This run uses the ASAP7 PDK with modified .lib files. The gates' delay, capacitance and power values were changed, so the results differ from those of the original ASAP7. The other PDK files (.lef, .gds, wire RC) are unchanged.

## src/rtl/rv_dmem_port.sv

```systemverilog
// rv_dmem_port: execute-to-writeback data memory port.
// Aligns stores, runs req/ack bus cycles, holds results for writeback.
module rv_dmem_port #(
   parameter int unsigned TIMEOUT_CYCLES = 256
) (
   input  logic        clk_i,
   input  logic        rst_n_i,
   input  logic        x_req_i,
   input  logic        x_load_i,
   input  logic [2:0]  x_fun_i,
   input  logic [31:0] x_addr_i,
   input  logic [31:0] x_store_data_i,
   input  logic        w_stall_i,
   output logic [31:0] dm_addr_o,
   output logic [31:0] dm_data_s_o,
   output logic [3:0]  dm_data_select_o,
   output logic        dm_load_o,
   output logic        dm_store_o,
   input  logic        dm_ack_i,
   input  logic [31:0] dm_data_l_i,
   output logic [31:0] dm_data_l_o,
   output logic        dm_load_done_o,
   output logic        dm_store_done_o,
   output logic        dm_err_o
);

   localparam logic [2:0] LDST_B  = 3'b000;
   localparam logic [2:0] LDST_H  = 3'b001;
   localparam logic [2:0] LDST_L  = 3'b010;
   localparam logic [2:0] LDST_BU = 3'b100;
   localparam logic [2:0] LDST_HU = 3'b101;

   localparam int unsigned CW =
      (TIMEOUT_CYCLES > 1) ? $clog2(TIMEOUT_CYCLES) : 1;
   localparam logic [CW-1:0] CNT_LAST = CW'(TIMEOUT_CYCLES - 1);

   typedef enum logic [1:0] {
      IDLE     = 2'd0,
      WAIT_ACK = 2'd1,
      DONE     = 2'd2
   } state_e;

   state_e        state_q, state_d;
   logic [31:0]   addr_q, addr_d;
   logic [31:0]   sdata_q, sdata_d;
   logic [3:0]    sel_q, sel_d;
   logic          load_q, load_d;
   logic          err_q, err_d;
   logic [31:0]   ldata_q, ldata_d;
   logic [CW-1:0] cnt_q, cnt_d;

   logic          is_byte;
   logic          is_half;
   logic          misalign;
   logic          expire;
   logic [31:0]   fmt_data;
   logic [3:0]    fmt_sel;

   always_comb begin
      is_byte = 1'b0;
      is_half = 1'b0;
      unique case (x_fun_i)
         LDST_B, LDST_BU: is_byte = 1'b1;
         LDST_H, LDST_HU: is_half = 1'b1;
         LDST_L:          ;
         default:         ;
      endcase
   end

   assign misalign = (is_half & x_addr_i[0])
                   | (!is_byte & !is_half & (x_addr_i[1:0] != 2'b00));

   // Lanes are replicated so the bus can pick any byte via selects.
   always_comb begin
      fmt_data = x_store_data_i;
      fmt_sel  = 4'b1111;
      if (x_load_i) begin
         fmt_data = '0;
      end else if (is_byte) begin
         fmt_data = {4{x_store_data_i[7:0]}};
         fmt_sel  = 4'b0001 << x_addr_i[1:0];
      end else if (is_half) begin
         fmt_data = {2{x_store_data_i[15:0]}};
         fmt_sel  = x_addr_i[1] ? 4'b1100 : 4'b0011;
      end
   end

   assign expire = (TIMEOUT_CYCLES != 0) && (cnt_q == CNT_LAST);

   always_comb begin
      state_d = state_q;
      addr_d  = addr_q;
      sdata_d = sdata_q;
      sel_d   = sel_q;
      load_d  = load_q;
      err_d   = err_q;
      ldata_d = ldata_q;
      cnt_d   = cnt_q;
      unique case (state_q)
         IDLE: begin
            if (x_req_i) begin
               addr_d  = {x_addr_i[31:2], 2'b00};
               sdata_d = fmt_data;
               sel_d   = fmt_sel;
               load_d  = x_load_i;
               cnt_d   = '0;
               if (misalign) begin
                  state_d = DONE;
                  err_d   = 1'b1;
                  ldata_d = '0;
               end else begin
                  state_d = WAIT_ACK;
               end
            end
         end
         WAIT_ACK: begin
            cnt_d = (TIMEOUT_CYCLES == 0) ? '0 : cnt_q + 1'b1;
            // Ack is checked first so it beats a same-cycle expiry.
            if (dm_ack_i) begin
               state_d = DONE;
               if (load_q) ldata_d = dm_data_l_i;
            end else if (expire) begin
               state_d = DONE;
               err_d   = 1'b1;
               ldata_d = '0;
            end
         end
         DONE: begin
            if (!w_stall_i) begin
               state_d = IDLE;
               err_d   = 1'b0;
               cnt_d   = '0;
            end
         end
         default: begin
            state_d = IDLE;
            err_d   = 1'b0;
            cnt_d   = '0;
         end
      endcase
   end

   always_ff @(posedge clk_i) begin
      if (!rst_n_i) begin
         state_q <= IDLE;
         addr_q  <= '0;
         sdata_q <= '0;
         sel_q   <= '0;
         load_q  <= 1'b0;
         err_q   <= 1'b0;
         ldata_q <= '0;
         cnt_q   <= '0;
      end else begin
         state_q <= state_d;
         addr_q  <= addr_d;
         sdata_q <= sdata_d;
         sel_q   <= sel_d;
         load_q  <= load_d;
         err_q   <= err_d;
         ldata_q <= ldata_d;
         cnt_q   <= cnt_d;
      end
   end

   assign dm_addr_o        = addr_q;
   assign dm_data_s_o      = sdata_q;
   assign dm_data_select_o = sel_q;
   assign dm_load_o        = (state_q == WAIT_ACK) & load_q;
   assign dm_store_o       = (state_q == WAIT_ACK) & !load_q;
   assign dm_load_done_o   = (state_q == DONE) & load_q;
   assign dm_store_done_o  = (state_q == DONE) & !load_q;
   assign dm_err_o         = err_q;
   assign dm_data_l_o      = ldata_q;

endmodule

```

## config.mk

```make
export PLATFORM = asap7
export DESIGN_NAME = rv_dmem_port
export DESIGN_NICKNAME = d
export VERILOG_FILES = /design/src/rtl/rv_dmem_port.sv
export SDC_FILE = /design/constraint.sdc
export NUM_CORES = 1
export LEC_CHECK = 0
export BUFFER_PORTS_ARGS = -buffer_cell BUFx2_ASAP7_75t_R
export CAP_MARGIN = 15
export CORE_UTILIZATION = 52
export CORNER = WC
export CTS_BUF_LIST = BUFx8_ASAP7_75t_R BUFx16f_ASAP7_75t_R
export CTS_CLUSTER_SIZE = 8
export DETAILED_ROUTE_END_ITERATION = 8
export GPL_TIMING_DRIVEN = 0
export PLACE_DENSITY = 0.9
export SLEW_MARGIN = 15
export SYNTH_ARGS = -nofsm -noshare
export SYNTH_HDL_FRONTEND = slang
export SYNTH_SLANG_ARGS = --single-unit
export WC_NLDM_LIB_FILES = /design/modified/asap7sc7p5t_AO_RVT_SS_nldm_211120.lib /design/modified/asap7sc7p5t_INVBUF_RVT_SS_nldm_220122.lib /design/modified/asap7sc7p5t_OA_RVT_SS_nldm_211120.lib /design/modified/asap7sc7p5t_SIMPLE_RVT_SS_nldm_211120.lib /design/modified/asap7sc7p5t_SEQ_RVT_SS_nldm_220123.lib
```

## constraint.sdc

```tcl
# times in ps, capacitances in fF
create_clock -name clk_i -period 825 [get_ports clk_i]
set_input_delay 82.5 -clock clk_i [delete_from_list [all_inputs] [get_ports clk_i]]
set_output_delay 82.5 -clock clk_i [all_outputs]
set_load 0.5 [all_outputs]
```

## asap7_excerpts/config.mk

```make
# Some lines of asap7/config.mk
# The design's config.mk overrides what is set with ?=.
export DONT_USE_CELLS          = *x1p*_ASAP7* *xp*_ASAP7*
export DONT_USE_CELLS          += SDF* ICG*
export IO_PLACER_H             ?= M4
export IO_PLACER_V             ?= M5
export MIN_ROUTING_LAYER       ?= M2
export MIN_CLK_ROUTING_LAYER   ?= M4
export MAX_ROUTING_LAYER       ?= M7
```

## asap7_excerpts/tech.lef

```lef
# Some lines of asap7/lef/asap7_tech_1x_201209.lef
LAYER M1
  TYPE ROUTING ;
  DIRECTION VERTICAL ;
  PITCH 0.036 ;
  WIDTH 0.018 ;
END M1
LAYER M2
  TYPE ROUTING ;
  DIRECTION HORIZONTAL ;
  WIDTH 0.018 ;
  PITCH 0.045 0.036 ;
END M2
LAYER M3
  TYPE ROUTING ;
  DIRECTION VERTICAL ;
  PITCH 0.036 ;
  WIDTH 0.018 ;
END M3
LAYER M4
  TYPE ROUTING ;
  DIRECTION HORIZONTAL ;
  PITCH 0.048 ;
  WIDTH 0.024 ;
END M4
LAYER M5
  TYPE ROUTING ;
  DIRECTION VERTICAL ;
  PITCH 0.048 ;
  WIDTH 0.024 ;
END M5
LAYER M6
  TYPE ROUTING ;
  DIRECTION HORIZONTAL ;
  PITCH 0.064 ;
  WIDTH 0.032 ;
END M6
LAYER M7
  TYPE ROUTING ;
  DIRECTION VERTICAL ;
  PITCH 0.064 ;
  WIDTH 0.032 ;
  TYPE ROUTING ;
  DIRECTION VERTICAL ;
END M7
# Some lines of asap7/lef/asap7sc7p5t_28_R_1x_220121a.lef
SITE asap7sc7p5t
  CLASS CORE ;
  SIZE 0.054 BY 0.270 ;
END asap7sc7p5t
```

## asap7_excerpts/setRC.tcl

```tcl
# Some lines of asap7/setRC.tcl
# Resistance in kohm and capacitance in fF, per um of wire. Final timing uses extracted values instead.
set_layer_rc -layer M2 -resistance 4.62311E-02 -capacitance 1.84542E-01
set_layer_rc -layer M3 -resistance 3.63251E-02 -capacitance 1.53955E-01
set_layer_rc -layer M4 -resistance 2.03083E-02 -capacitance 1.89434E-01
set_layer_rc -layer M5 -resistance 1.93005E-02 -capacitance 1.71593E-01
set_layer_rc -layer M6 -resistance 1.18619E-02 -capacitance 1.76146E-01
set_layer_rc -layer M7 -resistance 1.25311E-02 -capacitance 1.47030E-01
set_wire_rc -signal -resistance 3.23151E-02 -capacitance 1.73323E-01
set_wire_rc -clock -resistance 5.13971E-02 -capacitance 1.44549E-01
```

## asap7_excerpts/modified/cells.lib

```liberty
/* modified .lib (not the original values) */
/* An excerpt, not the whole library; the values are the modified ones that the flow read. It holds,
   for a selection of cell families, the type with the most instances after synthesis of the first
   run. It also covers part of the worst setup path after synthesis of the first run. Delay tables
   are given for some arcs of that path, cut to the rows and columns near its slews and loads. Where
   several tables fit an arc's edges, the slowest sets its delay; tables that set no delay on this
   path are left out. Further tables are examples, with their first few index points only. Units and
   nominal conditions, the same in each file, are given once. Everything else is left out. */
/* /design/modified/asap7sc7p5t_AO_RVT_SS_nldm_211120.lib (modified) */
library (asap7sc7p5t_AO_RVT_SS_nldm_211120) {
  delay_model : table_lookup;
  capacitive_load_unit (1,ff);
  leakage_power_unit : "1pW";
  time_unit : "1ps";
  voltage_unit : "1V";
  nom_voltage : 0.63;
  lu_table_template (delay_template_7x7_x1) {
    variable_1 : input_net_transition;
    variable_2 : total_output_net_capacitance;
  }
  cell (AO21x1_ASAP7_75t_R) {
    area : 0.08748;
    leakage_power () {
      value : 1021.16;
    }
    pin (Y) {
      direction : output;
      function : "(A1 * A2) + (B)";
    }
    pin (A1) {
      direction : input;
      capacitance : 0.746034;
      rise_capacitance : 0.746034;
      fall_capacitance : 0.735237;
    }
    pin (A2) {
      direction : input;
      capacitance : 0.765965;
      rise_capacitance : 0.76562;
      fall_capacitance : 0.765965;
    }
    pin (B) {
      direction : input;
      capacitance : 0.767254;
      rise_capacitance : 0.761744;
      fall_capacitance : 0.767254;
    }
  }
  cell (AO21x2_ASAP7_75t_R) {
    area : 0.10206;
    pin (Y) {
      direction : output;
      function : "(A1 * A2) + (B)";
      timing () {
        related_pin : "B";
        timing_sense : positive_unate;
        timing_type : combinational;
        when : "(!A1 * A2)";
        cell_rise (delay_template_7x7_x1) {
          index_1 ("20, 40");
          index_2 ("1.44, 2.88");
          values ( \
            "29.6141, 35.1413", \
            "36.7208, 42.2691" \
          );
        }
      }
    }
    pin (A1) {
      direction : input;
      capacitance : 0.746682;
      rise_capacitance : 0.746682;
      fall_capacitance : 0.736635;
    }
    pin (A2) {
      direction : input;
      capacitance : 0.768045;
      rise_capacitance : 0.768045;
      fall_capacitance : 0.767894;
    }
    pin (B) {
      direction : input;
      capacitance : 0.768918;
      rise_capacitance : 0.763474;
      fall_capacitance : 0.768918;
    }
  }
}
/* /design/modified/asap7sc7p5t_INVBUF_RVT_SS_nldm_220122.lib (modified) */
library (asap7sc7p5t_INVBUF_RVT_SS_nldm_211120) {
  lu_table_template (delay_template_7x7_x1) {
    variable_1 : input_net_transition;
    variable_2 : total_output_net_capacitance;
  }
  power_lut_template (power_template_7x7_x1) {
    variable_1 : input_transition_time;
    variable_2 : total_output_net_capacitance;
  }
  cell (BUFx2_ASAP7_75t_R) {
    area : 0.0729;
    leakage_power () {
      value : 1131.54;
    }
    pin (Y) {
      direction : output;
      function : "A";
      internal_power () {
        related_pin : "A";
        rise_power (power_template_7x7_x1) {
          index_1 ("5, 10");
          index_2 ("1.44, 2.88, 5.76");
          values ( \
            "0.109547, 0.114537, 0.118442", \
            "0.108033, 0.112855, 0.116802" \
          );
        }
      }
    }
    pin (A) {
      direction : input;
      capacitance : 0.764815;
      rise_capacitance : 0.764815;
      fall_capacitance : 0.764626;
    }
  }
  cell (BUFx6f_ASAP7_75t_R) {
    area : 0.1458;
    pin (Y) {
      direction : output;
      function : "A";
      timing () {
        related_pin : "A";
        timing_sense : positive_unate;
        timing_type : combinational;
        cell_rise (delay_template_7x7_x1) {
          index_1 ("40, 80, 160, 320");
          index_2 ("5.76, 11.52");
          values ( \
            "33.4987, 39.7175", \
            "42.2188, 48.526", \
            "54.5545, 61.0529", \
            "71.1732, 78.1652" \
          );
        }
      }
    }
    pin (A) {
      direction : input;
      capacitance : 1.69005;
      rise_capacitance : 1.69005;
      fall_capacitance : 1.68821;
    }
  }
  cell (INVx1_ASAP7_75t_R) {
    area : 0.04374;
    leakage_power () {
      value : 537.44;
    }
    pin (Y) {
      direction : output;
      function : "!A";
      timing () {
        related_pin : "A";
        timing_sense : negative_unate;
        timing_type : combinational;
        cell_rise (delay_template_7x7_x1) {
          index_1 ("5, 10");
          index_2 ("0.72, 1.44");
          values ( \
            "13.9104, 20.4726", \
            "16.3877, 22.9951" \
          );
        }
      }
    }
    pin (A) {
      direction : input;
      capacitance : 0.688732;
      rise_capacitance : 0.688732;
      fall_capacitance : 0.687953;
    }
  }
}
/* /design/modified/asap7sc7p5t_OA_RVT_SS_nldm_211120.lib (modified) */
library (asap7sc7p5t_OA_RVT_SS_nldm_211120) {
  lu_table_template (delay_template_7x7_x1) {
    variable_1 : input_net_transition;
    variable_2 : total_output_net_capacitance;
  }
  power_lut_template (power_template_7x7_x1) {
    variable_1 : input_transition_time;
    variable_2 : total_output_net_capacitance;
  }
  cell (OA211x2_ASAP7_75t_R) {
    area : 0.11664;
    leakage_power () {
      value : 1032.57;
    }
    pin (Y) {
      direction : output;
      function : "(A1 * B * C) + (A2 * B * C)";
      timing () {
        related_pin : "A2";
        timing_sense : positive_unate;
        timing_type : combinational;
        cell_rise (delay_template_7x7_x1) {
          index_1 ("40, 80");
          index_2 ("5.76, 11.52");
          values ( \
            "108.822, 141.368", \
            "126.686, 159.239" \
          );
        }
      }
      internal_power () {
        related_pin : "C";
        when : "(!A1 * A2 * B)";
        rise_power (power_template_7x7_x1) {
          index_1 ("5, 10");
          index_2 ("1.44, 2.88, 5.76");
          values ( \
            "0.113921, 0.116907, 0.121151", \
            "0.113386, 0.11638, 0.120664" \
          );
        }
      }
    }
    pin (A1) {
      direction : input;
      capacitance : 0.466094;
      rise_capacitance : 0.463556;
      fall_capacitance : 0.466094;
    }
    pin (A2) {
      direction : input;
      capacitance : 0.495845;
      rise_capacitance : 0.495845;
      fall_capacitance : 0.495382;
    }
    pin (B) {
      direction : input;
      capacitance : 0.37589;
      rise_capacitance : 0.37589;
      fall_capacitance : 0.370733;
    }
    pin (C) {
      direction : input;
      capacitance : 0.386411;
      rise_capacitance : 0.386411;
      fall_capacitance : 0.379317;
    }
  }
}
/* /design/modified/asap7sc7p5t_SIMPLE_RVT_SS_nldm_211120.lib (modified) */
library (asap7sc7p5t_SIMPLE_RVT_SS_nldm_211120) {
  lu_table_template (delay_template_7x7_x1) {
    variable_1 : input_net_transition;
    variable_2 : total_output_net_capacitance;
  }
  cell (AND2x2_ASAP7_75t_R) {
    area : 0.08748;
    leakage_power () {
      value : 903.384;
    }
    pin (Y) {
      direction : output;
      function : "(A * B)";
    }
    pin (A) {
      direction : input;
      capacitance : 0.572795;
      rise_capacitance : 0.572795;
      fall_capacitance : 0.559557;
    }
    pin (B) {
      direction : input;
      capacitance : 0.627697;
      rise_capacitance : 0.627057;
      fall_capacitance : 0.627697;
    }
  }
  cell (AND3x1_ASAP7_75t_R) {
    area : 0.08748;
    pin (Y) {
      direction : output;
      function : "(A * B * C)";
      timing () {
        related_pin : "B";
        timing_sense : positive_unate;
        timing_type : combinational;
        cell_rise (delay_template_7x7_x1) {
          index_1 ("20, 40");
          index_2 ("0.72, 1.44, 2.88");
          values ( \
            "47.449, 54.9098, 67.9336", \
            "53.4406, 60.8609, 73.864" \
          );
        }
      }
    }
    pin (A) {
      direction : input;
      capacitance : 0.702295;
      rise_capacitance : 0.700219;
      fall_capacitance : 0.702295;
    }
    pin (B) {
      direction : input;
      capacitance : 0.65425;
      rise_capacitance : 0.65425;
      fall_capacitance : 0.64254;
    }
    pin (C) {
      direction : input;
      capacitance : 0.653239;
      rise_capacitance : 0.653239;
      fall_capacitance : 0.639265;
    }
  }
  cell (NAND2x1_ASAP7_75t_R) {
    area : 0.08748;
    leakage_power () {
      value : 407.96;
    }
    pin (Y) {
      direction : output;
      function : "(!A) + (!B)";
    }
    pin (A) {
      direction : input;
      capacitance : 0.961895;
      rise_capacitance : 0.961895;
      fall_capacitance : 0.928117;
    }
    pin (B) {
      direction : input;
      capacitance : 0.961422;
      rise_capacitance : 0.961326;
      fall_capacitance : 0.961422;
    }
  }
  cell (NAND2x2_ASAP7_75t_R) {
    area : 0.1458;
    pin (Y) {
      direction : output;
      function : "(!A) + (!B)";
      timing () {
        related_pin : "B";
        timing_sense : negative_unate;
        timing_type : combinational;
        cell_rise (delay_template_7x7_x1) {
          index_1 ("40, 80, 160");
          index_2 ("2.88, 5.76");
          values ( \
            "43.4789, 58.0427", \
            "58.0675, 77.6841", \
            "78.4261, 105.408" \
          );
        }
      }
    }
    pin (A) {
      direction : input;
      capacitance : 1.86287;
      rise_capacitance : 1.86287;
      fall_capacitance : 1.79954;
    }
    pin (B) {
      direction : input;
      capacitance : 1.98739;
      rise_capacitance : 1.98739;
      fall_capacitance : 1.98499;
    }
  }
  cell (NOR2x1_ASAP7_75t_R) {
    area : 0.08748;
    leakage_power () {
      value : 838.569;
    }
    pin (Y) {
      direction : output;
      function : "(!A * !B)";
      timing () {
        related_pin : "A";
        timing_sense : negative_unate;
        timing_type : combinational;
        cell_rise (delay_template_7x7_x1) {
          index_1 ("5, 10");
          index_2 ("0.72, 1.44, 2.88");
          values ( \
            "19.8015, 26.4046, 39.4668", \
            "22.1191, 28.7712, 41.887" \
          );
        }
      }
    }
    pin (A) {
      direction : input;
      capacitance : 1.25987;
      rise_capacitance : 1.22354;
      fall_capacitance : 1.25987;
    }
    pin (B) {
      direction : input;
      capacitance : 1.28058;
      rise_capacitance : 1.28058;
      fall_capacitance : 1.27827;
    }
  }
  cell (OR2x2_ASAP7_75t_R) {
    area : 0.08748;
    leakage_power () {
      value : 1537.39;
    }
    pin (Y) {
      direction : output;
      function : "(A) + (B)";
    }
    pin (A) {
      direction : input;
      capacitance : 0.529798;
      rise_capacitance : 0.5204;
      fall_capacitance : 0.529798;
    }
    pin (B) {
      direction : input;
      capacitance : 0.54524;
      rise_capacitance : 0.54524;
      fall_capacitance : 0.544113;
    }
  }
  cell (OR5x1_ASAP7_75t_R) {
    area : 0.11664;
    pin (Y) {
      direction : output;
      function : "(A) + (B) + (C) + (D) + (E)";
      timing () {
        related_pin : "E";
        timing_sense : positive_unate;
        timing_type : combinational;
        cell_fall (delay_template_7x7_x1) {
          index_1 ("10, 20, 40, 80");
          index_2 ("0.72, 1.44, 2.88");
          values ( \
            "84.0083, 92.3082, 105.411", \
            "86.2447, 94.5298, 107.606", \
            "89.8521, 98.1329, 111.244", \
            "95.9081, 104.157, 117.214" \
          );
        }
      }
    }
    pin (A) {
      direction : input;
      capacitance : 0.541025;
      rise_capacitance : 0.541025;
      fall_capacitance : 0.538693;
    }
    pin (B) {
      direction : input;
      capacitance : 0.486908;
      rise_capacitance : 0.479923;
      fall_capacitance : 0.486908;
    }
    pin (C) {
      direction : input;
      capacitance : 0.485177;
      rise_capacitance : 0.476085;
      fall_capacitance : 0.485177;
    }
    pin (D) {
      direction : input;
      capacitance : 0.486611;
      rise_capacitance : 0.475901;
      fall_capacitance : 0.486611;
    }
    pin (E) {
      direction : input;
      capacitance : 0.52827;
      rise_capacitance : 0.516453;
      fall_capacitance : 0.52827;
    }
  }
  cell (TIELOx1_ASAP7_75t_R) {
    area : 0.04374;
    leakage_power () {
      value : 1.34068;
    }
    pin (L) {
      direction : output;
      function : "0";
    }
  }
  cell (XOR2x2_ASAP7_75t_R) {
    area : 0.16038;
    leakage_power () {
      value : 2040.75;
    }
    pin (Y) {
      direction : output;
      function : "(A * !B) + (!A * B)";
      timing () {
        related_pin : "A";
        timing_sense : positive_unate;
        timing_type : combinational;
        when : "!B";
        cell_rise (delay_template_7x7_x1) {
          index_1 ("5, 10");
          index_2 ("1.44, 2.88, 5.76");
          values ( \
            "33.6925, 39.92, 50.65", \
            "35.1781, 41.3923, 52.1147" \
          );
        }
      }
    }
    pin (A) {
      direction : input;
      capacitance : 1.07601;
      rise_capacitance : 0.995054;
      fall_capacitance : 1.07601;
    }
    pin (B) {
      direction : input;
      capacitance : 1.14447;
      rise_capacitance : 1.14447;
      fall_capacitance : 1.1343;
    }
  }
}
/* /design/modified/asap7sc7p5t_SEQ_RVT_SS_nldm_220123.lib (modified) */
library (asap7sc7p5t_SEQ_RVT_SS_nldm_220123) {
  lu_table_template (delay_template_7x7) {
    variable_1 : input_net_transition;
    variable_2 : total_output_net_capacitance;
  }
  power_lut_template (passive_power_template_7x1) {
    variable_1 : input_transition_time;
  }
  cell (DFFHQNx1_ASAP7_75t_R) {
    area : 0.2916;
    leakage_power () {
      value : 1951.91;
    }
    pin (QN) {
      direction : output;
      function : "IQN";
      timing () {
        related_pin : "CLK";
        timing_sense : non_unate;
        timing_type : rising_edge;
        cell_fall (delay_template_7x7) {
          index_1 ("5, 10, 20");
          index_2 ("1.44, 2.88, 5.76");
          values ( \
            "122.83, 143.624, 173.897", \
            "125.706, 146.52, 176.802", \
            "131.459, 152.259, 182.553" \
          );
        }
      }
    }
    pin (CLK) {
      direction : input;
      capacitance : 0.62976;
      rise_capacitance : 0.629659;
      fall_capacitance : 0.62976;
      internal_power () {
        when : "(!D * !QN)";
        fall_power (passive_power_template_7x1) {
          index_1 ("5, 10, 20");
          values ( \
            "0.428737, 0.426739, 0.422847" \
          );
        }
      }
    }
    pin (D) {
      direction : input;
      capacitance : 0.739864;
      rise_capacitance : 0.739864;
      fall_capacitance : 0.731306;
    }
    ff (IQN,IQNN) {
      clocked_on : "CLK";
      next_state : "!D";
    }
  }
}
```

# results with the modified .lib
# --- After elaboration in Yosys (flattened, before gate mapping) ---
# Index checks and enable logic that the tools add are counted.
word_totals:
  register_bits: 110
  latchBits: 0
  ramBits: 0
  rom_bits: 0
  in_bits: 105
  out_inout_bits: 105
  word_cells: 75
  mem_count: 0
op_classes:
  add_sub_neg: 1
  mul: 0
  div: 0
  n_lt_le_gt_ge: 0
  n_eq_ne: 13
  shifts: 1
  muxes: 30
  bitwise: 8
  n_reduce_logical: 14
ops:
  columns: ["cell", "count"]
  rows:
  - ["2-to-1 mux 32 bit", 8]
  - ["case mux 32 bit (2 select lines)", 1]
  - ["case mux 8 bit (3 select lines)", 1]
  - ["2-to-1 mux 4 bit", 4]
  - ["2-to-1 mux 8 bit", 2]
  - ["2-to-1 mux 2 bit", 5]
  - ["inequality test 2 bit (second input constant)", 5]
  - ["AND reduction 5 bit", 2]
  - ["adder 8 x 1 -> 8 bit (second input constant)", 1]
  - ["equality test 8 bit (second input constant)", 1]
  - ["bitwise AND 1 bit", 7]
  - ["2-to-1 mux 1 bit", 7]
  - ["equality test 3 bit (second input constant)", 2]
  - ["inequality test 3 bit (second input constant)", 2]
  - ["case mux 2 bit (3 select lines)", 1]
  - ["AND reduction 2 bit", 2]
  - ["nonzero test 2 bit", 2]
  - ["OR reduction 2 bit", 2]
  - ["<< shifter 1 x 2 -> 4 bit (first input constant)", 1]
  - ["equality test 3 x 1 -> 1 bit (second input constant)", 1]
  - ["logical NOT 1 bit", 3]
  - ["logical NOT 3 bit", 1]
  - ["case mux 1 bit (3 select lines)", 1]
  - ["AND reduction 3 bit", 1]
  - ["4 further kinds", 4]

# --- Longest topological paths before layout ---
# Gate-level depths: netlist of the first run.
depth:
  word_depth: 10
  mapped_depth: 8
  depth_no_buf: 6

# --- Least setup slack after synthesis of the first run ---
# OpenSTA, ideal clock, no wires.
synth_path:
  path_type: "register to register"
  from: "reg cnt_q[4]"
  to: "reg ldata_q[0], in the netlist dm_data_l_o[0]"
  setup_ps: 46.0
  t_arrival_ps: 621.1
  t_required_ps: 779.0
  slack_ps: 157.9
  stages_incl_launch_ff: 8
  n_path_buf: 1
  synth_period_minus_slack_ps: 667.1
  path_cell_list: "DFFHQNx1 OR4x1 OR5x1 NAND2x2 OA211x2 BUFx6f AND3x1 AO21x2"
synth_between:
  elab_chain_len: 3
synth_rtl:
  columns: ["element", "line_no", "rtl"]
  rows:
  - ["from (decl)", "50", "logic [CW-1:0] cnt_q, cnt_d;"]
  - ["from (signal assigned)", "161", "cnt_q <= cnt_d;"]
  - ["equality test 8 bit", "88", "assign expire = (TIMEOUT_CYCLES != 0) && (cnt_q == CNT_LAST);"]
  - ["inequality test 3 bit (no source line)", null, null]
  - ["AND reduction 5 bit (no source line)", null, null]
  - ["to (signal assigned)", "160", "ldata_q <= ldata_d;"]
  - ["to (decl)", "49", "logic [31:0] ldata_q, ldata_d;"]
# Every way passes these cells.
# A chain may end at the register's enable or synchronous reset.

# --- Final worst setup path of the first run ---
layout_path:
  from: "reg cnt_q[2]"
  to: "reg ldata_q[25], in the netlist dm_data_l_o[25]"
# Same word-level chain as after synthesis.

# --- The excerpt's cells in the synthesized netlist of the first run ---
synth_cell_usage:
  columns: ["lib_cell", "count", "total_area_um2"]
  rows:
  - ["INVx1", 121, 5.293]
  - ["DFFHQNx1", 110, 32.076]
  - ["BUFx2", 91, 6.634]
  - ["OA211x2", 61, 7.115]
  - ["AND2x2", 56, 4.899]
  - ["AND3x1", 53, 4.636]
  - ["AO21x1", 44, 3.849]
  - ["AO21x2", 30, 3.062]
  - ["OR2x2", 30, 2.624]
  - ["NAND2x1", 14, 1.225]
  - ["NOR2x1", 11, 0.962]
  - ["BUFx6f", 3, 0.437]
  - ["XOR2x2", 2, 0.321]
  - ["OR5x1", 2, 0.233]
  - ["NAND2x2", 1, 0.146]
  - ["TIELOx1", 1, 0.044]
  - ["types not in the excerpt (14)", 59, 6.503]
  - ["all cells", 689, 80.059]

# --- Cell delays on the worst setup path before layout of the first run ---
# OpenSTA, ideal clock, no wires.
synth_launch:
  path_type: "register to register"
  launch_clk_at_ps: 0.0
synth_arcs:
  columns: ["lib_cell", "pins", "edge_in_out", "in_slew_ps", "fanout", "load_fF", "cell_delay_ps", "t_out_ps"]
  rows:
  - ["DFFHQNx1", "CLK to QN", "rise to fall", 0.0, 3, 2.69, 138.0, 138.0]
  - ["OR4x1", "C to Y", "fall to fall", 84.3, 2, 1.09, 84.7, 222.7]
  - ["OR5x1", "E to Y", "fall to fall", 32.5, 1, 1.98, 101.7, 324.4]
  - ["NAND2x2", "B to Y", "fall to rise", 49.1, 5, 3.79, 51.8, 376.2]
  - ["OA211x2", "A2 to Y", "rise to rise", 60.9, 5, 6.38, 121.6, 497.9]
  - ["BUFx6f", "A to Y", "rise to rise", 94.4, 10, 6.54, 45.3, 543.2]
  - ["AND3x1", "B to Y", "rise to rise", 22.5, 1, 0.76, 48.7, 591.8]
  - ["AO21x2", "B to Y", "rise to rise", 26.6, 1, 0.74, 29.3, 621.1]
synth_path_end:
  t_arrival_ps: 621.1
  t_required_ps: 779.0
  slack_ps: 157.9

# results with the modified .lib
==> metrics list, run 1 <==
- A synthesized cell averages 0.116 µm².
- Buffers placed on the I/O ports in this run total 206.
- The via count of the first global-routing pass is 5809.
- Initial cell density of the core: 53.3%
* H-tree depth: 3
- Counting instances, the worst hold path has a depth of 3.
- Leaving out fill and tap cells, the most frequent cell in the layout is BUFx2.
- Number of gates given a new drive strength after cts: 0
- Clock slew at reported path FFs: 36 ps
- In the final layout, the multi-input gates occupy 35.0 µm².
- Max-cap violations in this run came to 0.
- Die height: 14.4 µm
- Path category of the worst min-delay check: input port to flip-flop
- Clock Skews: 6.59 ps
- Inserted Diodes: 0
- Synth Register Bits: 110
- Crit path launch type: flip-flop
- Number of vias after detailed routing: 6251
- Hold timing on the final database bottoms out at a slack of 43.6 ps.
- Wire length of the first global-routing pass: 2.79 mm
* Worst setup EP type: flip-flop
- After detailed routing, the average wire length per cell comes to 1.79 µm.
- The later pin in the worst-skew pair is clocked with a latency of 81 ps.
* # setup viols final: 0
- Number of warnings printed during yosys synthesis: 1
- In this run the remaining antenna-violating nets after routing total 0.
- Core area: 150 µm²
- Floorplan die width: 14.4 µm
* Sum of overflow across all layers after global routing: 0
- Worst-path fanout max: 10
* # DRC: 0
- Using the TritonRoute via totals, the vias-per-cell ratio works out to 6.24.
- The first detailed-routing pass took 3 iterations.
- For the pin with the worst max-slew slack, the measured transition is 189 ps.
- Final HPWL DP: 1.43 mm
* Number of instances in the synthesized netlist: 689
* Worst-case headroom to the max-slew limit: 41.1%
* IR Drop Worst-Case VDD: 1.46 mV
- For this run, the number of standard cells in the final layout without fillers is 1002.
* Number of buffers on the longest clock path: 2
- Of the synthesized area, sequential elements account for 40.1%.
- Based on the critical path, the design can be clocked at up to 1430 MHz.
- The filler cells instantiated in the layout total 778.
* Crit share post-route: 84.7%
* Die area: 208 µm²
- In the final layout, flip-flops and latches occupy 32.1 µm².
- TritonCTS built the clock tree.
- Result of the run: finished clean
- Start-to-end type of the worst setup path: flip-flop to flip-flop
* Data arrival, critical path: 751 ps
- Number of buffers inserted by hold repair at cts: 0
* Final Max Tran Viols: 0
- Area growth syn-to-layout: 25.2%
- Post-CTS setup-driven buffer insertion count: 0
* Required time reported for the critical path endpoint: 877 ps
- Iteration-0 DRC count of the detailed router: 120
- Placer Congestion: 0.572
- RSZ-0062 raised after global routing: false
* Static Leak: 0.810 µW
* Setup Total Neg Slack: 0 ps
* Number of CTS-inserted buffers: 9
- Hold Fails Final Rpt: 0
- In the final layout, the share of cells above drive strength 1 is 58.2%.
- Leading cell types in the layout, fill and taps excluded: BUFx2 (297), INVx1 (122), DFFHQNx1 (110)
- Summed over all layers, the routed wires come to 1.79 mm.
- Shortest period the worst path allows: 699 ps
- Number of primary I/O pins: 210
* Post-Place Cells: 986
- For this run, the post-layout net count is 1012.
- Total power density per cell area: 3030 mW/mm²
* Total global routing track utilization: 10.3%
- After floorplanning, the core was divided into 45 placement rows.
* Maximum number of pins on one net before global-route repair: 19
* Number of distinct library cells after synthesis: 30
* Post-synth design cell area: 80.1 µm²
- Clock Tree Root: BUFx8
- Number of sinks handled by clock tree synthesis: 110
- Depth of the worst register-to-register path: 7
-- cell families (layout without fill, tap and decap cells) --
logic type	Yosys count	after routing	share of synthesized area, %
buffers and inverters	222	444	16.2
AOI/OAI and AO/OA	179	179	23.8
and+or+nand+nor	175	175	19.4
DFF	110	110	40.1
xor gates and xnor gates	2	2	0.401
other	1	2	0.0546
-- path summary, 6_finish.rpt --
check | slack [ps] | endpoint | startpoint
worst max register to register | 126 | dm_data_l_o[25] | cnt_q[2]
worst min register to register | 164 | cnt_q[7] | cnt_q[7]
worst min-delay path | 44 | dm_data_l_o[18] | dm_data_l_i[18]
worst max-delay path | 126 | dm_data_l_o[25] | cnt_q[2]
-- flip-flops by register name, indices dropped and copies added, names as in the netlist --
| name | flops |
|---|---|
| state_q | 2 |
| dm_data_l_o | 32 |
| dm_err_o | 1 |
| cnt_q | 8 |
| dm_addr_o | 30 |
| dm_data_select_o | 4 |
| dm_data_s_o | 32 |
| load_q | 1 |
-- through the flow --
stage / power (µW) / setup slack, ps / area [µm²] / utilization (%)
after floorplan: 199 / 158 / 80.1 / -
after global placement: 223 / 133 / 97.7 / 65.1
after detailed placement: 224 / 129 / 97.7 / 65.1
after CTS: 305 / 130 / 100 / 66.7
after global routing: 312 / 111 / 100 / 66.7
final: 303 / 126 / 100 / 66.7
-- worst max-delay path, cell delays in order, from the launching register on --
cell	delay, ps
DFFHQNx1	161
OR4x1	87
OR5x1	102
NAND2x2	55
OA211x2	130
BUFx6f	49
AND3x1	52
AO21x2	32
-- routing by layer --
metal / wire (µm) / track usage, % / vias to the layer above
M5: 97 / 4.09 / 0
M1: - / - / 2601
M7: 0 / 0 / -
M4: 256 / 4.32 / 108
M2: 662 / 23.5 / 3112
M3: 774 / 18.9 / 430
M6: 0 / 0 / 0
-- cells in the mapped netlist --
| master | instances | area share (%) |
|---|---|---|
| BUFx2 | 91 | 8.3 |
| NAND2x2 | 1 | 0.18 |
| TIELOx1 | 1 | 0.055 |
| AO21x1 | 44 | 4.8 |
| NAND2x1 | 14 | 1.5 |
| OAI21x1 | 5 | 0.73 |
| INVx1 | 121 | 6.6 |
| XOR2x2 | 2 | 0.40 |
| NOR2x1 | 11 | 1.2 |
| BUFx4 | 3 | 0.38 |
| AOI22x1 | 1 | 0.18 |
| OR4x2 | 1 | 0.15 |
| OR3x1 | 3 | 0.33 |
| OA21x2 | 27 | 3.4 |
| OR4x1 | 3 | 0.38 |
| INVx3 | 1 | 0.091 |
| OR2x2 | 30 | 3.3 |
| BUFx3 | 2 | 0.22 |
| OAI22x1 | 8 | 1.5 |
| AOI211x1 | 1 | 0.22 |
| OR5x1 | 2 | 0.29 |
| AND3x1 | 53 | 5.8 |
| OA211x2 | 61 | 8.9 |
| BUFx6f | 3 | 0.55 |
| INVx2 | 1 | 0.073 |
| DFFHQNx1 | 110 | 40 |
| AO21x2 | 30 | 3.8 |
| AND2x2 | 56 | 6.1 |
| AND2x4 | 1 | 0.18 |
| AOI21x1 | 2 | 0.29 |
-- area by class of cell --
class                   count  share of cell area [%]
multi-input cells         356                    34.9
clock buffers               9                    1.57
plain buffers              99                    7.54
tie cells                   2                  0.0873
repair buffers            206                    15.0
inverters                 123                    5.41
clock inverters             7                   0.888
flip-flops and latches    110                    32.0
well taps                  90                    2.62
-- where the power goes --
part | total (µW) | internal [µW] | switching [µW]
clock | 84.3 | 26.6 | 57.7
sequential | 135 | 131 | 3.79
combinational | 83.8 | 37.5 | 45.7
Power figures use the tool's default switching activity.
==> run 2, diff against run 1 <==
Clock period 825 ps to 650 ps, I/O delays scaled along.
# results with the modified .lib
==> run 2 against run 1 <==
  * The run now ends with negative setup slack unresolved
  * Maximum frequency increased by 5.9%
  * Total power increased by 28%
  * Largest cell class unchanged
  * Count of clock-buffer cells in the layout increased by 1
  * First-iteration DRC count increased by 17%
  * Design area increased by 0.44%
  * Largest power group unchanged
==> metrics list, run 2 (same netlist as run 1, synthesis figures left out) <==
* Placer Congestion: 0.586 (was 0.572)
- The average wire per standard cell is 1.78 µm (was 1.79 µm).
- The via count normalized by instance count is 6.40 (was 6.24).
- Leading cell types in the layout, fill and taps excluded: BUFx2 (302), INVx1 (121), DFFHQNx1 (110) (was BUFx2 (297), INVx1 (122), DFFHQNx1 (110)).
- The core box area was 150 µm² (unchanged).
* Maximum number of pins on one net before global-route repair: 19 (unchanged)
- The via count of the first global-routing pass was 5981 (was 5809).
- Final Max Tran Viols: 0 (unchanged)
* Data arrival, critical path: 713 ps (was 751 ps)
- The CTS sink count is 110 (unchanged).
- The non-filler instance count after layout was 1008 (was 1002).
- Number of primary I/O pins: 210 (unchanged)
- The floorplan die area was 208 µm² (unchanged).
- Buffers on Ports: 206 (unchanged)
- The CTS tree was done (unchanged).
* Clock Skews: 5.78 ps (was 6.59 ps)
- Inserted Diodes: 0 (unchanged)
- The number of filler cells placed in the layout was 824 (was 778).
- List of cells traversed by the critical path: OR4x1, OR5x1, NAND2x2, OA211x2, BUFx6f, BUFx6f, AND3x1, AO21x2 (was OR4x1, OR5x1, NAND2x2, OA211x2, BUFx6f, AND3x1, AO21x2).
- Post-Place Cells: 986 (unchanged)
* Total global routing track utilization: 10.4% (was 10.3%)
- The core occupancy in the finished layout was 67.0% (was 66.7%).
* Post-Route WL: 1.79 mm (unchanged)
- Sum of overflow across all layers after global routing: 0 (unchanged)
- # Max-Cap Violations: 0 (unchanged)
* Wire length of the first global-routing pass: 2.78 mm (was 2.79 mm)
- CP max stage delay: 153 ps (was 161 ps)
- The maximum level of the CTS H-tree is 3 (unchanged).
* Failing checks: negative setup slack
* Setup Total Neg Slack: -159 ps (was 0 ps)
- # DRC: 0 (unchanged)
- The effective utilization at floorplan came to 53.3% (unchanged).
- The overall die height came to 14.4 µm (unchanged).
* Result of the run: complete, but fails checks (was finished clean)
* Required time reported for the critical path endpoint: 703 ps (was 877 ps)
* Number of CTS-inserted buffers: 9 (unchanged)
* Timing-limited maximum frequency: 1510 MHz (was 1430 MHz)
- The proportion of layout cells with a drive suffix above 1 came to 58.6% (was 58.2%).
- The initial DRC count came to 140 (was 120).
* Cell with the biggest individual delay on the critical path: DFFHQNx1 (unchanged)
* Path category of the worst min-delay check: input port to flip-flop (unchanged)
- The cell row count was 45 (unchanged).
* Cell occurring most often along the worst timing path: BUFx6f
* Crit share post-route: 102% (was 84.7%)
- The kind of start point of the critical path is a flip-flop (unchanged).
- The relative max-transition margin came to 41.7% (was 41.1%).
* Worst-path fanout max: 10 (unchanged)
- The total via count in the routed design came to 6448 (was 6251).
- The actual transition at the worst max-transition pin was 187 ps (was 189 ps).
- RSZ-0062 raised after global routing: true (was false)
* Hold Fails Final Rpt: 0 (unchanged)
- The critical path class is flip-flop to flip-flop (unchanged).
- Layout Nets: 1018 (was 1012)
* Remaining number of nets flagged by the antenna check after routing: 0 (unchanged)
- Number of buffers on the longest clock path: 2 (unchanged)
* Total power density per cell area: 3870 mW/mm² (was 3030 mW/mm²)
* Floorplan die width: 14.4 µm (unchanged)
* Final HPWL DP: 1.42 mm (was 1.43 mm)
* IR Drop Worst-Case VDD: 1.44 mV (was 1.46 mV)
- The clock period minus final worst setup slack came to 660 ps (was 699 ps).
* Static Leak: 0.819 µW (was 0.810 µW)
- The synthesis-to-finish area growth is 25.7% (was 25.2%).
- The post-cts repair resize count is 0 (unchanged).
- Clock slew at reported path FFs: 34 ps (was 36 ps)
- Clock Tree Root: BUFx8 (unchanged)
* Final setup slack of the worst path: -10.1 ps (was 126 ps)
- Detailed Routing Iterations Pass 1: 4 (was 3)
- Commonest non-fill, non-tap cell in the layout: BUFx2 (unchanged)
- The insertion delay to the later sink of the worst-skew pair came to 81 ps (about the same).
* Worst setup EP type: flip-flop (unchanged)
- Number of buffers inserted by hold repair at cts: 0 (unchanged)
- The number of failing setup endpoints in the final timing report came to 30 (was 0).
==> run 2: repair_timing <==
| item | CTS | global route |
|---|---|---|
| setup endpoints to repair | 32 | 30 |
| pin swaps | 8 | 16 |
| setup buffers | 3 | 3 |
==> run 2: worst max-delay path: cells and delay by family, from the launching register on <==
kind | cells | cell delay, ps
buf+inv | 2 | 65
flops | 1 | 153
compound gates | 2 | 128
simple gates | 4 | 283
==> run 2: final timing paths <==
kind	end	cells after the start	start	slack, ps
worst max-delay path	dm_data_l_o[20]	8	cnt_q[3]	-10
worst min-delay path	dm_data_l_o[3]	3	dm_data_l_i[3]	26
worst max register to register	dm_data_l_o[20]	8	cnt_q[3]	-10
worst min register to register	cnt_q[5]	2	cnt_q[5]	166
==> run 2: per-stage QoR <==
stage / hold WS (ps) / cell area [µm²] / power (µW) / setup WS [ps]
2_1_floorplan: 96.0 / 80.1 / 253 / -7.35
3_5_place_dp: 123 / 97.7 / 283 / -40.2
5_1_grt: 23.5 / 101 / 401 / -17.7
4_1_cts: 25.6 / 100 / 390 / -5.64
6_report: 26.0 / 101 / 389 / -10.1
3_3_place_gp: 122 / 97.7 / 283 / -32.3
==> run 2: power by group <==
part           internal [µW]  switching (µW)
clock                   36.8            73.4
combinational           48.3            58.2
sequential               167            4.85
total                    252             136
==> run 2: final cells by class <==
class                   count  area, µm²  share of cell area, %
inverters                 123       5.42                   5.39
clock buffers              10       1.75                   1.74
plain buffers              99       7.55                   7.50
well taps                  90       2.62                   2.61
repair buffers            212       15.5                   15.4
tie cells                   2     0.0875                 0.0869
multi-input cells         356       35.0                   34.7
flip-flops and latches    110       32.1                   31.9
clock inverters             6      0.642                  0.637
==> run 2: per-layer routing <==
layer	vias up	wire (µm)	global-route usage, %
M7	-	0	0
M6	0	0	0
M5	0	95	4.13
M4	107	256	4.98
M3	475	772	18.8
M2	3253	665	23.2
M1	2613	-	-
==> run 3, diff against run 2 <==
Settings changed: ABC_AREA set to 1.
# results with the modified .lib
==> run 3 against run 2 <==
  * The run now ends clean
  * Via count shrank 0.67%
  * Register-to-register slack gained 36 ps
  * First-iteration DRC count shrank 16%
  * Highest routed layer unchanged
  * Largest cell class unchanged
  * Area after synthesis grew 3.6%
  * Largest power group unchanged
==> metrics list, run 3 <==
- Result of the run: finished clean (was complete, but fails checks)
* Global route hottest layer: M2 (unchanged)
- The reg-to-reg setup timing slack came to 26 ps (was -10 ps).
* Worst-case headroom to the max-slew limit: 56.2% (was 41.7%)
- The endpoint of the most critical register-to-register path is dm_data_l_o[20] (unchanged).
- The total M3 wirelength after detailed routing is 803 µm (was 772 µm).
* Hold_sp: x_addr_i[29] (was dm_data_l_i[3])
- Most used standard cells in the synthesized netlist: INVx1 (116), DFFHQNx1 (110), AO21x1 (79), OA21x2 (62), AOI21x1 (55) (was INVx1 (121), DFFHQNx1 (110), BUFx2 (91), OA211x2 (61), AND2x2 (56))
* # DRC: 0 (unchanged)
* Worst-path fanout max: 10 (unchanged)
- Cell with the biggest individual delay on the critical path: DFFHQNx1 (unchanged)
- The overall die height is 14.6 µm (was 14.4 µm).
- The critical path class is flip-flop to flip-flop (unchanged).
- Routed wl M4: 285 µm (was 256 µm)
- Hold Fails Final Rpt: 0 (unchanged)
- The worst clock skew was 6.38 ps (was 5.78 ps).
* Skew-Pair Late Insertion Delay: 81 ps (about the same)
- Leading cell types by total area after synthesis: DFFHQNx1 (39%), AO21x1 (8.3%), AOI21x1 (7.7%), OA21x2 (7.6%), NAND3x1 (6.8%) (was DFFHQNx1 (40%), OA211x2 (8.9%), BUFx2 (8.3%), INVx1 (6.6%), AND2x2 (6.1%))
- The number of failing setup endpoints in the final timing report came to 0 (was 30).
- Shortest period the worst path allows: 624 ps (was 660 ps)
- The final weighted congestion of routability-driven global placement came to 0.590 (was 0.586).
* List of cells traversed by the critical path: NOR2x1, AND2x2, AOI21x1, NAND2x1, BUFx3, BUFx3, AO21x1, AOI21x1 (was OR4x1, OR5x1, NAND2x2, OA211x2, BUFx6f, BUFx6f, AND3x1, AO21x2)
- The type of element capturing the critical path is a flip-flop (unchanged).
* Final Max Tran Viols: 0 (unchanged)
- The number of antenna repair diodes is 0 (unchanged).
- The final routed wirelength across all metal layers is 1.86 mm (was 1.79 mm).
- The cell count after placement came to 968 (was 986).
- Number of distinct library cells after synthesis: 30 (unchanged)
- Static Leak: 0.786 µW (was 0.819 µW)
- Required time reported for the critical path endpoint: 692 ps (was 703 ps)
* Wire length of the first global-routing pass: 2.92 mm (was 2.78 mm)
- The number of warnings issued by yosys is 1 (unchanged).
- Clock tree from TritonCTS: done (unchanged)
- Sequential area share after synthesis: 38.7% (was 40.1%)
- The M2 routing resource usage after global routing was 22.5% (was 23.2%).
- Initial cell density of the core: 53.1% (was 53.3%)
- Final cell count without fillers: 986 (was 1008)
- The data arrival time of the critical path was 666 ps (was 713 ps).
* Layout Nets: 994 (was 1018)
- The startpoint of the worst register-to-register path is cnt_q[0] (was cnt_q[3]).
- The final period utilization was 96.0% (was 102%).
* Depth of the worst register-to-register path: 8 (unchanged)
- Core area: 156 µm² (was 150 µm²)
- CP max stage delay: 178 ps (was 153 ps)
* M3 routing resource usage after global routing: 19.5% (was 18.8%)
* Measured slew at the worst slew-check pin: 140 ps (was 187 ps)
* Share of flip-flops with an asynchronous set or reset: 0% (unchanged)
- Detailed Routing Iterations Pass 1: 4 (unchanged)
- Most numerous cell in the Yosys netlist: INVx1 (unchanged)
- Buffers on Ports: 203 (was 206)
* Total global routing track utilization: 10.6% (was 10.4%)
- The number of buffers created by CTS came to 9 (unchanged).
* Number of global-route vias before repair: 6211 (was 5981)
* Crit path launch type: flip-flop (unchanged)
- The synthesized cell area came to 82.9 µm² (was 80.1 µm²).
- M2 Routed Length: 658 µm (was 665 µm)
* Number of buffers on the longest clock path: 2 (unchanged)
- The count of max-cap constraint violations is 0 (unchanged).
- H-tree depth: 3 (unchanged)
* Number of gates given a new drive strength after cts: 0 (unchanged)
* Number of instances in the synthesized netlist: 672 (was 689)
* Die area: 214 µm² (was 208 µm²)
- Iteration-0 DRC count of the detailed router: 117 (was 140)
- Remaining number of nets flagged by the antenna check after routing: 0 (unchanged)
- Commonest non-fill, non-tap cell in the layout: BUFx2 (unchanged)
* Setup Total Neg Slack: 0 ps (was -159 ps)
* Number of vias after detailed routing: 6405 (was 6448)
- Leading cell types in the layout, fill and taps excluded: BUFx2 (241), INVx1 (117), DFFHQNx1 (110) (was BUFx2 (302), INVx1 (121), DFFHQNx1 (110)).
- The cell row count came to 46 (was 45).
- The estimated wirelength of the detail-placed design was 1.49 mm (was 1.42 mm).
- The pin count of the biggest net entering global routing came to 18 (was 19).
* Cell type with the largest total area after synthesis: DFFHQNx1 (unchanged)
- Number of primary I/O pins: 210 (unchanged)
- The most frequently used flop master after synthesis is DFFHQNx1 (unchanged).
- The proportion of layout cells with a drive suffix above 1 is 45.4% (was 58.6%).
- Final routed wire length divided by cell count: 1.88 µm (was 1.78 µm)
- The via count normalized by instance count came to 6.50 (was 6.40).
- The hold-critical path endpoint is dm_addr_o[29] (was dm_data_l_o[3]).
* Synth Area per Inst: 0.123 µm² (was 0.116 µm²)
- The count of cells along the worst hold path is 2 (was 3).
* Total power density per cell area: 3630 mW/mm² (was 3870 mW/mm²)
- The M4 track utilization from global routing came to 6.12% (was 4.98%).
* RSZ-0062 raised after global routing: false (was true)
- The cell chosen for the clock root is BUFx8 (unchanged).
* Path category of the worst min-delay check: input port to flip-flop (unchanged)
- The register bit count reported by yosys is 110 (unchanged).
- Timing-limited maximum frequency: 1600 MHz (was 1510 MHz)
- The fraction of post-synthesis cell area in the top cell type by area was 38.7% (was 40.1%).
* Sum of overflow across all layers after global routing: 0 (unchanged)
- The clock transition time at the flip-flop clock pins of the worst setup and hold paths is 33 ps (was 34 ps).
- The CTS sink count was 110 (unchanged).
- The maximum vdd drop was 1.46 mV (was 1.44 mV).
- The synthesis-to-finish area growth was 24.2% (was 25.7%).
- The die width is 14.6 µm (was 14.4 µm).
run 3: cell types whose count changed after synthesis, sizes merged, moves of 8 or more:
cell | before | now
NAND2 | 15 | 28
AND3 | 53 | 32
OA21 | 27 | 62
OA211 | 61 | 1
AO22 | 0 | 16
NAND3 | 0 | 35
AOI21 | 2 | 55
BUF | 99 | 51
OR2 | 30 | 0
OAI22 | 8 | 0
run 3: layer usage:
layer | part of all wire [%] | vias to the layer above
M5 | 5.8 | 0
M4 | 15 | 110
M7 | 0 | -
M3 | 43 | 439
M1 | - | 2605
M6 | 0 | 0
M2 | 35 | 3251
run 3: metrics by stage:
stage                     cell area [µm²]  setup slack [ps]  total power, µW  utilization [%]  hold WS, ps
final                                 103              25.9              374             65.9         26.2
after global routing                  103              3.33              384             65.9         22.7
after CTS                             103              19.8              375             65.9         25.4
after detailed placement              100             -2.22              269             64.3          123
after global placement                100              4.84              268             64.3          123
after floorplan                      83.0              53.6              242                -         90.6
run 3: cells by family (layout without fill, tap and decap cells):
family | after synthesis | in the layout | synth area share [%]
AND/OR/NAND/NOR | 159 | 159 | 20.3
AO/OA/AOI/OAI | 229 | 229 | 29.3
flip-flops | 110 | 110 | 38.7
XOR/XNOR | 1 | 1 | 0.193
buffers and inverters | 172 | 393 | 11.4
other | 1 | 2 | 0.0527
run 3: worst max-delay path by stage:
stage	from	end	slack, ps	cells after the start
final	cnt_q[0]	dm_data_l_o[20]	26	8
after global routing	cnt_q[0]	dm_data_l_o[22]	3	8
after CTS	cnt_q[0]	dm_data_l_o[26]	20	8
after detailed placement	state_q[0]	cnt_q[6]	-2	6
after global placement	state_q[0]	cnt_q[2]	5	5
after floorplan	state_q[0]	cnt_q[6]	54	6
run 3: where the power goes:
part / leakage [µW] / total, µW / switching [µW] / internal [µW]
sequential: 0.180 / 169 / 5.01 / 164
combinational: 0.578 / 94.4 / 60.0 / 33.9
clock: 0.0277 / 110 / 70.8 / 38.8
total: 0.786 / 374 / 136 / 237
run 3: worst max-delay path, delay by kind of cell (launching register included):
kind | cells | cell delay (ps)
AOI/OAI and AO/OA | 3 | 93
DFF | 1 | 178
buffers and inverters | 2 | 100
and+or+nand+nor | 3 | 211
run 3: cell type report:
type                    instances  area (µm²)
clock inverters                 5       0.467
fillers                       793        53.3
plain buffers                  51        4.08
flip-flops and latches        110        32.1
well taps                      92        2.68
multi-input cells             389        41.3
clock buffers                  11        1.92
inverters                     121        5.39
repair buffers                205        14.9
tie cells                       2      0.0875
run 3: what timing repair did:
| item | CTS | global route |
|---|---|---|
| pin swaps | 0 | 1 |
| hold buffers | 0 | 0 |
| cloned | 0 | 0 |
| endpoints found under the setup margin | 32 | 3 |
| setup buffers | 2 | 0 |
